## src/rtl/apb_master_bridge_pkg.sv

```systemverilog
// rtl/apb_master_bridge_pkg.sv - shared APB encodings, widths and transfer structs
package apb_master_bridge_pkg;

  localparam int ADDRESS_WIDTH  = 32;
  localparam int DATA_WIDTH     = 32;
  localparam int NO_OF_SLAVES   = 16;
  localparam int TIMEOUT_CYCLES = 256;

  typedef enum logic [1:0] {
    IDLE_STATE   = 2'd0,
    SETUP_STATE  = 2'd1,
    ACCESS_STATE = 2'd2
  } operation_states_e;

  typedef enum logic {
    READ  = 1'b0,
    WRITE = 1'b1
  } tx_type_e;

  // Monitor-side view of one completed transfer
  typedef struct packed {
    tx_type_e                tx_type;
    logic [ADDRESS_WIDTH-1:0] addr;
    logic [DATA_WIDTH-1:0]    data;
    logic                     slverr;
  } apb_transfer_char_s;

  // Sized at the maximum widths so narrower bridges zero-extend into it
  typedef struct packed {
    tx_type_e                   write;
    logic [ADDRESS_WIDTH-1:0]   addr;
    logic [DATA_WIDTH-1:0]      wdata;
    logic [DATA_WIDTH/8-1:0]    strb;
    logic [2:0]                 prot;
  } apb_cmd_s;

endpackage

```

## src/rtl/apb_master_bridge_if.sv

```systemverilog
// rtl/apb_master_bridge_if.sv - command/response and APB bus bundle for the bridge
interface apb_master_bridge_if #(
  parameter int ADDRESS_WIDTH = apb_master_bridge_pkg::ADDRESS_WIDTH,
  parameter int DATA_WIDTH    = apb_master_bridge_pkg::DATA_WIDTH,
  parameter int NO_OF_SLAVES  = apb_master_bridge_pkg::NO_OF_SLAVES
);
  logic                      cmd_valid;
  logic                      cmd_ready;
  logic                      cmd_write;
  logic [ADDRESS_WIDTH-1:0]  cmd_addr;
  logic [DATA_WIDTH-1:0]     cmd_wdata;
  logic [DATA_WIDTH/8-1:0]   cmd_strb;
  logic [2:0]                cmd_prot;

  logic                      rsp_valid;
  logic                      rsp_ready;
  logic [DATA_WIDTH-1:0]     rsp_rdata;
  logic                      rsp_slverr;
  logic                      rsp_timeout;

  logic [ADDRESS_WIDTH-1:0]  paddr;
  logic                      pwrite;
  logic [DATA_WIDTH-1:0]     pwdata;
  logic [DATA_WIDTH/8-1:0]   pstrb;
  logic [2:0]                pprot;
  logic [NO_OF_SLAVES-1:0]   pselx;
  logic                      penable;
  logic [DATA_WIDTH-1:0]     prdata;
  logic                      pready;
  logic                      pslverr;

  modport master (
    input  cmd_valid, cmd_write, cmd_addr, cmd_wdata, cmd_strb, cmd_prot,
    input  rsp_ready, prdata, pready, pslverr,
    output cmd_ready, rsp_valid, rsp_rdata, rsp_slverr, rsp_timeout,
    output paddr, pwrite, pwdata, pstrb, pprot, pselx, penable
  );

  modport slave (
    output cmd_valid, cmd_write, cmd_addr, cmd_wdata, cmd_strb, cmd_prot,
    output rsp_ready, prdata, pready, pslverr,
    input  cmd_ready, rsp_valid, rsp_rdata, rsp_slverr, rsp_timeout,
    input  paddr, pwrite, pwdata, pstrb, pprot, pselx, penable
  );

endinterface

```

## src/rtl/apb_master_bridge_slave_decoder.sv

```systemverilog
// rtl/apb_master_bridge_slave_decoder.sv - upper address bits to one-hot pselx
module apb_slave_decoder #(
  parameter int NO_OF_SLAVES = apb_master_bridge_pkg::NO_OF_SLAVES
) (
  input  logic [$clog2(NO_OF_SLAVES)-1:0] slave_idx,
  input  logic                            sel_en,
  output logic [NO_OF_SLAVES-1:0]         pselx
);

  always_comb begin
    pselx = '0;
    if (sel_en) pselx[slave_idx] = 1'b1;
  end

endmodule

```

## src/rtl/apb_master_bridge.sv

```systemverilog
// rtl/apb_master_bridge.sv - single-outstanding APB requester with valid/ready cmd/rsp
// Optional ACCESS wait limit enabled by defining APB_MASTER_TIMEOUT_EN.
module apb_master_bridge #(
  parameter int ADDRESS_WIDTH  = apb_master_bridge_pkg::ADDRESS_WIDTH,
  parameter int DATA_WIDTH     = apb_master_bridge_pkg::DATA_WIDTH,
  parameter int NO_OF_SLAVES   = apb_master_bridge_pkg::NO_OF_SLAVES,
  parameter int TIMEOUT_CYCLES = apb_master_bridge_pkg::TIMEOUT_CYCLES
) (
  input logic                 pclk,
  input logic                 preset,
  apb_master_bridge_if.master bus
);
  import apb_master_bridge_pkg::*;

  localparam int SEL_W  = $clog2(NO_OF_SLAVES);
  localparam int STRB_W = DATA_WIDTH / 8;

  operation_states_e     state_q, state_d;
  apb_cmd_s              cmd_q;
  logic                  rsp_valid_q;
  logic [DATA_WIDTH-1:0] rsp_rdata_q;
  logic                  rsp_slverr_q;
  logic                  rsp_timeout_q;
  logic                  accept, complete, timed_out, sel_en, penable_c;

  assign bus.cmd_ready = !preset && (state_q == IDLE_STATE) && (!rsp_valid_q || bus.rsp_ready);
  assign accept        = bus.cmd_valid && bus.cmd_ready;

`ifdef APB_MASTER_TIMEOUT_EN
  localparam int TO_W = $clog2(TIMEOUT_CYCLES + 1);
  logic [TO_W-1:0] wait_cnt;

  // Counts completed pready-low ACCESS cycles; the limit-th one ends the transfer
  always_ff @(posedge pclk) begin
    if (preset || state_q == SETUP_STATE) wait_cnt <= '0;
    else if (state_q == ACCESS_STATE && !bus.pready) wait_cnt <= wait_cnt + TO_W'(1);
  end

  assign timed_out = (state_q == ACCESS_STATE) && !bus.pready &&
                     (wait_cnt == TO_W'(TIMEOUT_CYCLES - 1));
`else
  assign timed_out = 1'b0;
`endif

  always_comb begin
    state_d   = state_q;
    sel_en    = 1'b0;
    penable_c = 1'b0;
    complete  = 1'b0;
    case (state_q)
      IDLE_STATE:   if (accept) state_d = SETUP_STATE;
      SETUP_STATE: begin
        sel_en  = 1'b1;
        state_d = ACCESS_STATE;
      end
      ACCESS_STATE: begin
        sel_en    = 1'b1;
        penable_c = 1'b1;
        if (bus.pready || timed_out) begin
          complete = 1'b1;
          state_d  = IDLE_STATE;
        end
      end
      default:      state_d = IDLE_STATE;
    endcase
  end

  always_ff @(posedge pclk) begin
    if (preset) begin
      state_q       <= IDLE_STATE;
      cmd_q         <= '0;
      rsp_valid_q   <= 1'b0;
      rsp_rdata_q   <= '0;
      rsp_slverr_q  <= 1'b0;
      rsp_timeout_q <= 1'b0;
    end else begin
      state_q <= state_d;
      if (accept) begin
        cmd_q.write <= tx_type_e'(bus.cmd_write);
        cmd_q.addr  <= 32'(bus.cmd_addr);
        cmd_q.wdata <= bus.cmd_write ? 32'(bus.cmd_wdata) : '0;
        cmd_q.strb  <= bus.cmd_write ? 4'(bus.cmd_strb) : '0;
        cmd_q.prot  <= bus.cmd_prot;
      end
      // A response can only complete after the previous one drained at accept
      if (complete) begin
        rsp_valid_q   <= 1'b1;
        rsp_rdata_q   <= (cmd_q.write == READ && !timed_out) ? bus.prdata : '0;
        rsp_slverr_q  <= timed_out || bus.pslverr;
        rsp_timeout_q <= timed_out;
      end else if (bus.rsp_ready) begin
        rsp_valid_q <= 1'b0;
      end
    end
  end

  apb_slave_decoder #(.NO_OF_SLAVES(NO_OF_SLAVES)) u_decoder (
    .slave_idx (cmd_q.addr[ADDRESS_WIDTH-1 -: SEL_W]),
    .sel_en    (sel_en),
    .pselx     (bus.pselx)
  );

  assign bus.penable     = penable_c;
  assign bus.paddr       = cmd_q.addr[ADDRESS_WIDTH-1:0];
  assign bus.pwrite      = (cmd_q.write == WRITE);
  assign bus.pwdata      = cmd_q.wdata[DATA_WIDTH-1:0];
  assign bus.pstrb       = cmd_q.strb[STRB_W-1:0];
  assign bus.pprot       = cmd_q.prot;
  assign bus.rsp_valid   = rsp_valid_q;
  assign bus.rsp_rdata   = rsp_rdata_q;
  assign bus.rsp_slverr  = rsp_slverr_q;
  assign bus.rsp_timeout = rsp_timeout_q;

endmodule

```

## src/flat_wrapper.sv

```systemverilog
// flat-port wrapper written by rule: the top's interface ports become plain ports
module apb_master_bridge_flat import apb_master_bridge_pkg::*;
#(
  parameter int ADDRESS_WIDTH  = apb_master_bridge_pkg::ADDRESS_WIDTH,
  parameter int DATA_WIDTH     = apb_master_bridge_pkg::DATA_WIDTH,
  parameter int NO_OF_SLAVES   = apb_master_bridge_pkg::NO_OF_SLAVES,
  parameter int TIMEOUT_CYCLES = apb_master_bridge_pkg::TIMEOUT_CYCLES
)
  (pclk, preset, bus_cmd_valid, bus_cmd_write, bus_cmd_addr, bus_cmd_wdata, bus_cmd_strb, bus_cmd_prot, bus_rsp_ready, bus_prdata, bus_pready, bus_pslverr, bus_cmd_ready, bus_rsp_valid, bus_rsp_rdata, bus_rsp_slverr, bus_rsp_timeout, bus_paddr, bus_pwrite, bus_pwdata, bus_pstrb, bus_pprot, bus_pselx, bus_penable);
  apb_master_bridge_if #(.ADDRESS_WIDTH(ADDRESS_WIDTH), .DATA_WIDTH(DATA_WIDTH), .NO_OF_SLAVES(NO_OF_SLAVES)) bus_i ();
  input logic pclk;
  input logic preset;
  input wire logic [$bits(bus_i.cmd_valid)-1:0] bus_cmd_valid;
  input wire logic [$bits(bus_i.cmd_write)-1:0] bus_cmd_write;
  input wire logic [$bits(bus_i.cmd_addr)-1:0] bus_cmd_addr;
  input wire logic [$bits(bus_i.cmd_wdata)-1:0] bus_cmd_wdata;
  input wire logic [$bits(bus_i.cmd_strb)-1:0] bus_cmd_strb;
  input wire logic [$bits(bus_i.cmd_prot)-1:0] bus_cmd_prot;
  input wire logic [$bits(bus_i.rsp_ready)-1:0] bus_rsp_ready;
  input wire logic [$bits(bus_i.prdata)-1:0] bus_prdata;
  input wire logic [$bits(bus_i.pready)-1:0] bus_pready;
  input wire logic [$bits(bus_i.pslverr)-1:0] bus_pslverr;
  output wire logic [$bits(bus_i.cmd_ready)-1:0] bus_cmd_ready;
  output wire logic [$bits(bus_i.rsp_valid)-1:0] bus_rsp_valid;
  output wire logic [$bits(bus_i.rsp_rdata)-1:0] bus_rsp_rdata;
  output wire logic [$bits(bus_i.rsp_slverr)-1:0] bus_rsp_slverr;
  output wire logic [$bits(bus_i.rsp_timeout)-1:0] bus_rsp_timeout;
  output wire logic [$bits(bus_i.paddr)-1:0] bus_paddr;
  output wire logic [$bits(bus_i.pwrite)-1:0] bus_pwrite;
  output wire logic [$bits(bus_i.pwdata)-1:0] bus_pwdata;
  output wire logic [$bits(bus_i.pstrb)-1:0] bus_pstrb;
  output wire logic [$bits(bus_i.pprot)-1:0] bus_pprot;
  output wire logic [$bits(bus_i.pselx)-1:0] bus_pselx;
  output wire logic [$bits(bus_i.penable)-1:0] bus_penable;
  assign bus_i.cmd_valid = bus_cmd_valid;
  assign bus_i.cmd_write = bus_cmd_write;
  assign bus_i.cmd_addr = bus_cmd_addr;
  assign bus_i.cmd_wdata = bus_cmd_wdata;
  assign bus_i.cmd_strb = bus_cmd_strb;
  assign bus_i.cmd_prot = bus_cmd_prot;
  assign bus_i.rsp_ready = bus_rsp_ready;
  assign bus_i.prdata = bus_prdata;
  assign bus_i.pready = bus_pready;
  assign bus_i.pslverr = bus_pslverr;
  assign bus_cmd_ready = bus_i.cmd_ready;
  assign bus_rsp_valid = bus_i.rsp_valid;
  assign bus_rsp_rdata = bus_i.rsp_rdata;
  assign bus_rsp_slverr = bus_i.rsp_slverr;
  assign bus_rsp_timeout = bus_i.rsp_timeout;
  assign bus_paddr = bus_i.paddr;
  assign bus_pwrite = bus_i.pwrite;
  assign bus_pwdata = bus_i.pwdata;
  assign bus_pstrb = bus_i.pstrb;
  assign bus_pprot = bus_i.pprot;
  assign bus_pselx = bus_i.pselx;
  assign bus_penable = bus_i.penable;
  apb_master_bridge #(.ADDRESS_WIDTH(ADDRESS_WIDTH), .DATA_WIDTH(DATA_WIDTH), .NO_OF_SLAVES(NO_OF_SLAVES), .TIMEOUT_CYCLES(TIMEOUT_CYCLES)) u_core (.pclk(pclk), .preset(preset), .bus(bus_i));
endmodule
```

## config.mk

```make
export PLATFORM = ihp-sg13g2
export DESIGN_NAME = apb_master_bridge_flat
export DESIGN_NICKNAME = d
export VERILOG_FILES = /design/src/rtl/apb_master_bridge_pkg.sv /design/src/rtl/apb_master_bridge_if.sv /design/src/rtl/apb_master_bridge_slave_decoder.sv /design/src/rtl/apb_master_bridge.sv /design/src/flat_wrapper.sv
export SDC_FILE = /design/constraint.sdc
export NUM_CORES = 1
export LEC_CHECK = 0
export ABC_AREA = 1
export BUFFER_PORTS_ARGS = -buffer_cell sg13g2_buf_2
export CAP_MARGIN = 30
export CORE_MARGIN = 20
export CORE_UTILIZATION = 44
export CTS_BUF_LIST = sg13g2_buf_4
export CTS_CLUSTER_SIZE = 7
export DETAILED_ROUTE_END_ITERATION = 7
export GPL_TIMING_DRIVEN = 0
export HOLD_SLACK_MARGIN = 0.08
export PLACE_DENSITY = 0.73
export SETUP_SLACK_MARGIN = 0.05
export SLEW_MARGIN = 30
export SYNTH_ARGS = -nofsm -noshare
export SYNTH_HDL_FRONTEND = slang
export SYNTH_SLANG_ARGS = --single-unit
```

## constraint.sdc

```tcl
create_clock -name pclk -period 1 [get_ports pclk]
set_input_delay 0.15 -clock pclk [delete_from_list [all_inputs] [get_ports pclk]]
set_output_delay 0.15 -clock pclk [all_outputs]
set_load 0.01 [all_outputs]
```

==> reports/metrics.csv, run 1 <==
metric,value,unit
rows,38,
clk_pin_slew_worst_paths,0.05,ns
drt_iter0_drc,423,
synth_area,9758,um2
grt_pass1_wl,43.86,mm
fp.dieW,188.9,um
crit_type,flop to primary output,
fin_skew,0.006192,ns
setup.worst_path.end_class,primary output,
layout_commonest_cell,buf_2,
violations,"max-fanout violations, negative setup slack",
worstHoldStart,bus_cmd_strb[0],
slowest_delay,0.21,ns
path_max_fanout,5,
cts_buffer_depth,2,
core_area,21300,um2
antenna_cells,0,
fin_nets,1270,
yosys_warnings,1,
clk_latency,0.29,ns
worst_ep_arrival_time,1.14,ns
multi_input_area,4280,um2
regArea,5294,um2
worst_slew_pin_slew,0.2659,ns
fin_crit,1.290,ns
via_count,6042,
synth.distinct_cells,19,
vdd_ir_drop_max,0.01383,V
placed_area,13060,um2
io_buffers,230,
r2r_slack,-0.25,ns
grt_max_degree,17,
slew_violations,0,
crit_slowest_cell,dfrbpq_2,
r2r_end,u_core.bus.rsp_rdata[11],
p_leak,445.4,nW
power.density,589.3,nW/um2
r2r_cells,13,
cts_max_level,4,
numClockSinks,108,
routed_wl,30.20,mm
tritoncts,built,
first_global_vias,6110,
cts_made_buffers,17,
holdPathEnd,u_core.bus.pstrb[0],
routabilityCongestion,0.5738,
drc_errors,0,
crit_top_cell,buf_2,
setup_slack,-0.2899,ns
via_per_inst,5.200,
max_freq,775.3,MHz
start_util,45.80,%
die-area,35690,um2
timing.hold.ws,0.1023,ns
root_buffer,buf_4,
grt-ovfl-total,0,
drv_fanout,1,
ys_ff_latch,108,
rsz0062_at_grt,yes,
fp.dieH,188.9,um
drt_pass1_iterations,4,
syn2layout_area_growth,68.30,%
drtAntennaViolNets,0,
holdPathStages,5,
p_total,9.677,mW
antenna_found_initial,0,
tns,-20.74,ns
track_usage,10.84,%
syn_avg_cell_area,14.65,um2
hold_viol_final,0,
ys_seq_area_share,54.22,%
cap_violations,0,
path_cells,xor2_1 > buf_2 > nand3_1 > buf_4 > nor3_2 > buf_2,
worstPathRequired,0.85,ns
outcome,"finished, violations left",
fin_crit_sh,129.0,%
final_cell_mix,"255 x buf_2, 108 x tiehi, 106 x dfrbpq_1",
drive_gt1_share,43.46,%
hpwl,21.72,mm
start_kind,flop,
finalSetupViolCount,121,
fillers,920,
top_level_ports,235,
n_tap_cell,0,
fin_util,77.08,%
timing.slew.headroom,89.39,%
hp-class,input pin to flop,
syn_inst,666,
r2r-start,u_core.state_q[1],
fin_area,16420,um2
drt-wirelength-per-cell,25.99,um
## worst max-delay path, delay by kind of cell (launching register included)
family                    cells  cell delay [ns]
xor gates and xnor gates      1             0.10
DFF                           1             0.21
and+or+nand+nor               2             0.19
buffers and inverters         3             0.35
## logic make-up (layout without fill, tap and decap cells)
logic type                count (synthesis)  count (layout)  synth area share, %
and+or+nand+nor                         341             341                29.17
AOI/OAI and AO/OA                        73              73                6.787
other                                     2             109               0.1488
xor gates and xnor gates                  1               1               0.1488
buffers and inverters                   141             530                9.520
DFF                                     108             108                54.22
## synthesized netlist by cell type
cell	instances	area share, %
buf_1	36	2.7
buf_2	23	2.1
nor3_2	1	0.17
inv_1	79	4.4
buf_4	1	0.15
o21ai_1	1	0.093
nor2_1	103	7.7
xor2_1	1	0.15
and2_1	2	0.19
nand4_1	72	8.0
a21oi_1	72	6.7
inv_2	2	0.15
nand2b_1	1	0.093
dfrbpq_1	108	54
nand3_1	5	0.46
tielo	1	0.074
tiehi	1	0.074
nand2_1	109	8.1
nor3_1	48	4.5
## final cells by class
class | count | area share [%]
tie | 109 | 4.817
buffer | 58 | 4.850
inverter | 81 | 2.828
timing repair buffer | 370 | 27.57
clock buffer | 17 | 1.503
clock inverter | 4 | 0.1326
sequential | 108 | 32.24
multi-input combinational | 415 | 26.06
## metal layers
layer / GRT usage [%] / part of all wire (%) / up-vias / wire, um
Metal5: 0 / 0 / - / 0
Metal4: 0.3729 / 3.6 / 0 / 1100
Metal3: 16.21 / 41 / 143 / 12310
Metal2: 28.21 / 56 / 2765 / 16790
Metal1: - / - / 3134 / -
## worst max path at each step
stage / start / end / slack [ns] / cells past startpoint
after global routing: u_core.state_q[1] / bus_pselx[11] / -0.40 / 5
after floorplan: u_core.state_q[1] / u_core.bus.rsp_rdata[10] / 0.07 / 8
final: u_core.state_q[1] / bus_pselx[8] / -0.29 / 6
after global placement: bus_rsp_ready / u_core.bus.pwdata[11] / -0.14 / 7
after CTS: u_core.state_q[1] / bus_pselx[5] / -0.31 / 5
after detailed placement: preset / u_core.bus.paddr[30] / -0.57 / 10
## where the power goes
group          switching (mW)  internal [mW]  total [mW]
sequential              0.101           6.13        6.23
clock                   0.921          0.635        1.56
combinational           0.882           1.01        1.89
total                    1.90           7.77        9.68
## metrics by stage
stage,worst slack (ns),std cells
floorplan,0.06928,773
global placement,-0.1439,1003
detailed placement,-0.5682,1063
CTS,-0.3052,1153
global route,-0.3976,1162
finish,-0.2899,1162
## flip-flops by register name (all words and copies together), names as in the netlist
register	cells
u_core.bus.pstrb	4
u_core.bus.pwrite	1
u_core.bus.paddr	32
u_core.state_q	2
u_core.bus.pwdata	32
u_core.bus.pprot	3
u_core.bus.rsp_valid	1
u_core.bus.rsp_rdata	32
u_core.bus.rsp_slverr	1
## repair_timing
item | 4_1_cts | 5_1_grt
hold buffers | 34 | 4
resized for setup | 224 | 102
endpoints found under the setup margin | 124 | 125
endpoints found under the hold margin | 34 | 4
setup buffers | 43 | 14
pin swaps | 35 | 42
Power figures use the tool's default switching activity.
==> run 2: changes to the inputs <==
==> constraint.sdc (replaced) <==
create_clock -name pclk -period 1 [get_ports pclk]
set_input_delay 0.2 -clock pclk [delete_from_list [all_inputs] [get_ports pclk]]
set_output_delay 0.2 -clock pclk [all_outputs]
set_load 0.01 [all_outputs]
==> run 2 against run 1 <==
The run still ends with max-fanout violations, negative setup slack unresolved. First-iteration DRC count grew 6.4%. Worst hold slack better by 0.0075 ns. Register-to-register slack worse by 0.03 ns. Sequential power about the same.
==> reports/metrics.csv, run 2 (same netlist as run 1, synthesis figures left out) <==
metric,value,unit,change
path_cells,xor2_1 > buf_2 > nand3_1 > nor3_1 > buf_2,,
worstHoldStart,bus_prdata[25],,
layout_commonest_cell,buf_2,,
holdPathEnd,u_core.bus.rsp_rdata[25],,
clk_latency,0.31,ns,+0.02 ns
r2r_end,u_core.bus.rsp_rdata[15],,
drt_pass1_iterations,5,,+1
critPathBufInv,2,,-1
grt-ovfl-total,0,,unchanged
worst_ep_arrival_time,1.18,ns,+0.04 ns
slew_violations,0,,unchanged
p_leak,423.8,nW,-4.8%
path_max_fanout,5,,unchanged
crit_slowest_cell,dfrbpq_2,,
numClockSinks,108,,unchanged
finalSetupViolCount,121,,unchanged
fillers,855,,-7.1%
crit_start,u_core.state_q[1],,
fin_crit,1.379,ns,+0.08947 ns
first_global_vias,6181,,+1.2%
fin_nets,1265,,-0.39%
cts_made_buffers,17,,unchanged
antenna_cells,0,,unchanged
start_kind,flop,,
crit_top_cell,buf_2,,
root_buffer,buf_4,,
io_buffers,230,,unchanged
setup.worst_path.end_class,primary output,,
p_total,9.891,mW,+2.2%
drive_gt1_share,49.87,%,+6.4 points
start_util,45.80,%,unchanged
worstPathRequired,0.80,ns,-0.05 ns
cap_violations,0,,unchanged
max_freq,725.0,MHz,-6.5%
via_count,6326,,+4.7%
tritoncts,built,,
setup_slack,-0.3794,ns,-0.08947 ns
final_cell_mix,"253 x buf_2, 108 x tiehi, 104 x dfrbpq_1",,
n_tap_cell,0,,unchanged
grt_pass1_wl,46.06,mm,+5.0%
fin_crit_sh,137.9,%,+8.9 points
cts_buffer_depth,2,,unchanged
routed_wl,33.50,mm,+11%
drv_fanout,1,,unchanged
antenna_found_initial,0,,unchanged
grt_max_degree,17,,unchanged
slowest_delay,0.22,ns,about the same
rows,38,,unchanged
worst_slew_pin_slew,0.2887,ns,+0.02278 ns
outcome,"finished, violations left",,
clk_pin_slew_worst_paths,0.05,ns,about the same
hp-class,input pin to flop,,
fp.dieW,188.9,um,unchanged
drtAntennaViolNets,0,,unchanged
drt-wirelength-per-cell,28.95,um,+11%
crit_family,simple AND/OR/NAND/NOR gates,,
core_area,21300,um2,unchanged
hpwl,21.72,mm,unchanged
timing.hold.ws,0.1098,ns,+0.007455 ns
hold_viol_final,0,,unchanged
die-area,35690,um2,unchanged
drt_iter0_drc,450,,+6.4%
via_per_inst,5.468,,+5.2%
drc_errors,0,,unchanged
power.density,578.3,nW/um2,-1.9%
r2r_cells,13,,unchanged
syn2layout_area_growth,75.27,%,
fin_skew,0.007490,ns,+0.001298 ns
vdd_ir_drop_max,0.01321,V,-4.5%
tns,-22.46,ns,-1.720 ns
r2r-start,u_core.state_q[1],,
dp_worst_setup_slack,-0.6182,ns,-0.05000 ns
track_usage,11.47,%,+0.63 points
routabilityCongestion,0.5738,,unchanged
violations,"max-fanout violations, negative setup slack",,
crit_type,flop to primary output,,
holdPathStages,3,,-2
cts_max_level,4,,unchanged
top_level_ports,235,,unchanged
rsz0062_at_grt,yes,,
fin_util,80.28,%,+3.2 points
r2r_slack,-0.28,ns,-0.03 ns
fp.dieH,188.9,um,unchanged
timing.slew.headroom,88.49,%,-0.91 points
-- run 2: repair_timing --
action / in CTS / in global routing
gates cloned: 0 / 0
resized for setup: 345 / 92
setup buffers: 47 / 16
pin swaps: 62 / 39
hold endpoints to repair: 16 / 7
endpoints found under the setup margin: 124 / 127
hold buffers: 16 / 7
-- run 2: worst max path at each step --
stage / slack, ns / end / cells past startpoint
final: -0.38 / bus_pselx[15] / 5
after global routing: -0.48 / bus_pselx[15] / 5
after CTS: -0.36 / bus_pselx[5] / 5
after detailed placement: -0.62 / u_core.bus.paddr[30] / 10
after global placement: -0.21 / bus_cmd_ready / 7
after floorplan: 0.07 / u_core.bus.rsp_rdata[10] / 8
-- run 2: layout make-up --
class | instances | area [um2] | share of cell area (%)
Tie cell | 109 | 791.1 | 4.626
Multi-Input combinational cell | 415 | 4585 | 26.81
Clock buffer | 17 | 246.8 | 1.443
Timing Repair Buffer | 365 | 4712 | 27.55
Sequential cell | 108 | 5298 | 30.98
Inverter | 81 | 477.2 | 2.790
Clock inverter | 4 | 21.77 | 0.1273
Buffer | 58 | 970.7 | 5.676
-- run 2: worst reg2reg max path, stage delays in order, from the launching register on --
cell	delay (ns)
dfrbpq_2	0.22
buf_1	0.08
buf_2	0.08
inv_2	0.03
nor2_2	0.06
nand2_1	0.06
buf_2	0.09
buf_8	0.10
buf_16	0.09
inv_16	0.04
buf_16	0.07
buf_16	0.07
nor2_2	0.05
nor3_2	0.12
-- run 2: per-stage QoR --
stage / std cells / instance area [um2]
5_1_grt: 1157 / 17100
2_1_floorplan: 773 / 10530
3_3_place_gp: 1003 / 12620
3_5_place_dp: 1063 / 13060
4_1_cts: 1139 / 16300
6_report: 1157 / 17100
-- run 2: power by group --
part | internal, mW | total (mW) | switching (mW)
Clock | 0.635 | 1.58 | 0.943
Sequential | 6.13 | 6.24 | 0.114
Combinational | 1.11 | 2.07 | 0.965
Total | 7.87 | 9.89 | 2.02
-- run 2: layer usage --
layer   global-route usage [%]  wire length (um)
Metal5                       0                 0
Metal4                  0.5843              2181
Metal3                   16.51             12960
Metal2                   30.47             18360
==> run 3: changes to the inputs <==
--- a/config.mk
+++ b/config.mk
@@ -13,7 +13,6 @@
 export CTS_BUF_LIST = sg13g2_buf_4
 export CTS_CLUSTER_SIZE = 7
 export DETAILED_ROUTE_END_ITERATION = 7
-export GPL_TIMING_DRIVEN = 0
 export HOLD_SLACK_MARGIN = 0.08
 export PLACE_DENSITY = 0.73
 export SETUP_SLACK_MARGIN = 0.05
==> run 3 against run 2 <==
The run still ends with max-fanout violations, negative setup slack unresolved. Final area decreased by 7.4%. Core utilization decreased by 6.0 points. Critical path depth increased by 1. Sequential power about the same. Clock-buffer cell count unchanged. Routed wire length decreased by 16%. Final cell count decreased by 2.2%. Fmax increased by 6.3%. Clock power about the same. Critical path type unchanged. Highest routed layer unchanged.
==> reports/metrics.csv, run 3 (same netlist as run 1, synthesis figures left out) <==
metric,value,unit,change
outcome,"finished, violations left",,
violations,"max-fanout violations, negative setup slack",,
crit_type,flop to primary output,,
routabilityCongestion,0.5701,,-0.64%
grt-ovfl-total,0,,unchanged
worst_slew_pin_slew,0.2440,ns,-0.04469 ns
root_buffer,buf_4,,
cts_max_level,4,,unchanged
hold_viol_final,0,,unchanged
metal4_length,887,um,-59%
fp.dieH,188.9,um,unchanged
fin_nets,1240,,-2.0%
via_count,5792,,-8.4%
routed_wl,28.28,mm,-16%
grt_pass1_wl,40.56,mm,-12%
fin_crit,1.298,ns,-0.08157 ns
drt_iter0_drc,333,,-26%
setup.worst_path.end_class,primary output,,
grt_max_degree,17,,unchanged
timing.slew.headroom,90.27,%,+1.8 points
drive_gt1_share,38.34,%,-12 points
setup_slack,-0.2978,ns,+0.08157 ns
fillers,977,,+14%
finalSetupViolCount,122,,+0.83%
metal2_length,15.98,mm,-13%
rows,38,,unchanged
track_usage,9.984,%,-1.5 points
antenna_cells,0,,unchanged
final_cell_mix,"251 x buf_2, 108 x tiehi, 103 x dfrbpq_1",,
drtAntennaViolNets,0,,unchanged
path_max_fanout,5,,unchanged
drc_errors,0,,unchanged
via_per_inst,5.117,,-6.4%
rsz0062_at_grt,yes,,
fin_crit_sh,129.8,%,-8.2 points
antenna_found_initial,0,,unchanged
cap_violations,0,,unchanged
die-area,35690,um2,unchanged
layout_commonest_cell,buf_2,,
fp.dieW,188.9,um,unchanged
worstPathRequired,0.80,ns,about the same
p_leak,466.2,nW,+10%
n_tap_cell,0,,unchanged
hp-class,input pin to flop,,
holdPathStages,3,,unchanged
worst_ep_arrival_time,1.10,ns,-0.08 ns
cts_buffer_depth,2,,unchanged
drt_pass1_iterations,5,,unchanged
vdd_ir_drop_max,0.01108,V,-16%
top_level_ports,235,,unchanged
wl_metal3,11.41,mm,-12%
p_total,9.477,mW,-4.2%
numClockSinks,108,,unchanged
io_buffers,233,,+1.3%
first_global_vias,5755,,-6.9%
cts_made_buffers,17,,unchanged
clk_pin_slew_worst_paths,0.05,ns,about the same
power.density,598.7,nW/um2,+3.5%
core_area,21300,um2,unchanged
drv_fanout,1,,unchanged
fin_skew,0.004814,ns,-0.002676 ns
start_util,45.80,%,unchanged
start_kind,flop,,
hpwl,20.73,mm,-4.6%
clk_latency,0.30,ns,about the same
max_freq,770.5,MHz,+6.3%
syn2layout_area_growth,62.22,%,
slew_violations,0,,unchanged
r2r_cells,11,,-2
tritoncts,built,,
drt-wirelength-per-cell,24.98,um,-14%
timing.hold.ws,0.1057,ns,-0.004051 ns
[run 3: area by class of cell]
cell class	instances	area, um2	share of cell area [%]
Clock buffer	17	246.8	1.559
Clock inverter	4	21.77	0.1376
Inverter	81	468.1	2.957
Multi-Input combinational cell	415	4021	25.40
Sequential cell	108	5300	33.48
Tie cell	109	791.1	4.998
Timing Repair Buffer	398	4981	31.46
[run 3: final timing paths]
kind	startpoint	endpoint	slack, ns
min reg2reg	u_core.bus.pwdata[31]	u_core.bus.pwdata[31]	0.30
max	u_core.state_q[0]	bus_pselx[6]	-0.30
min	bus_prdata[19]	u_core.bus.rsp_rdata[19]	0.11
max reg2reg	u_core.state_q[0]	u_core.bus.paddr[27]	-0.29
[run 3: per-stage QoR]
step                setup slack [ns]  instance area [um2]  std cells  TNS [ns]  utilization, %
finish                       -0.2978                15830       1132    -24.78           74.30
global route                 -0.4142                15830       1132    -33.65           74.30
CTS                          -0.2966                14910       1112    -9.633           69.99
detailed placement          -0.06314                13480       1057    -1.835           63.27
global placement            -0.03752                13480       1057   -0.7241           63.27
floorplan                    0.06928                10530        773         0               -
[run 3: metal layers]
metal	GRT usage [%]	share of wire, %	vias up
Metal2	26.17	57	2572
Metal5	0	0	-
Metal3	14.99	40	146
Metal4	0.07459	3.1	0
Metal1	-	-	3074
[run 3: worst max-delay path: stages, from the launching register on]
cell and delay [ns]:
dfrbpq_2 0.20, xor2_1 0.10, buf_2 0.11, nand3_1 0.08, buf_4 0.11, nor3_2 0.09, buf_2 0.11
[run 3: where the power goes]
part           switching (mW)  internal [mW]
sequential             0.0895           6.13
clock                   0.915          0.635
combinational           0.808          0.900
total                    1.81           7.66
[run 3: repair_timing]
item | CTS | global route
resized for setup | 103 | 92
setup buffers | 16 | 16
hold endpoints to repair | 23 | 7
pin swaps | 21 | 38
endpoints found under the setup margin | 115 | 127
hold buffers | 23 | 7
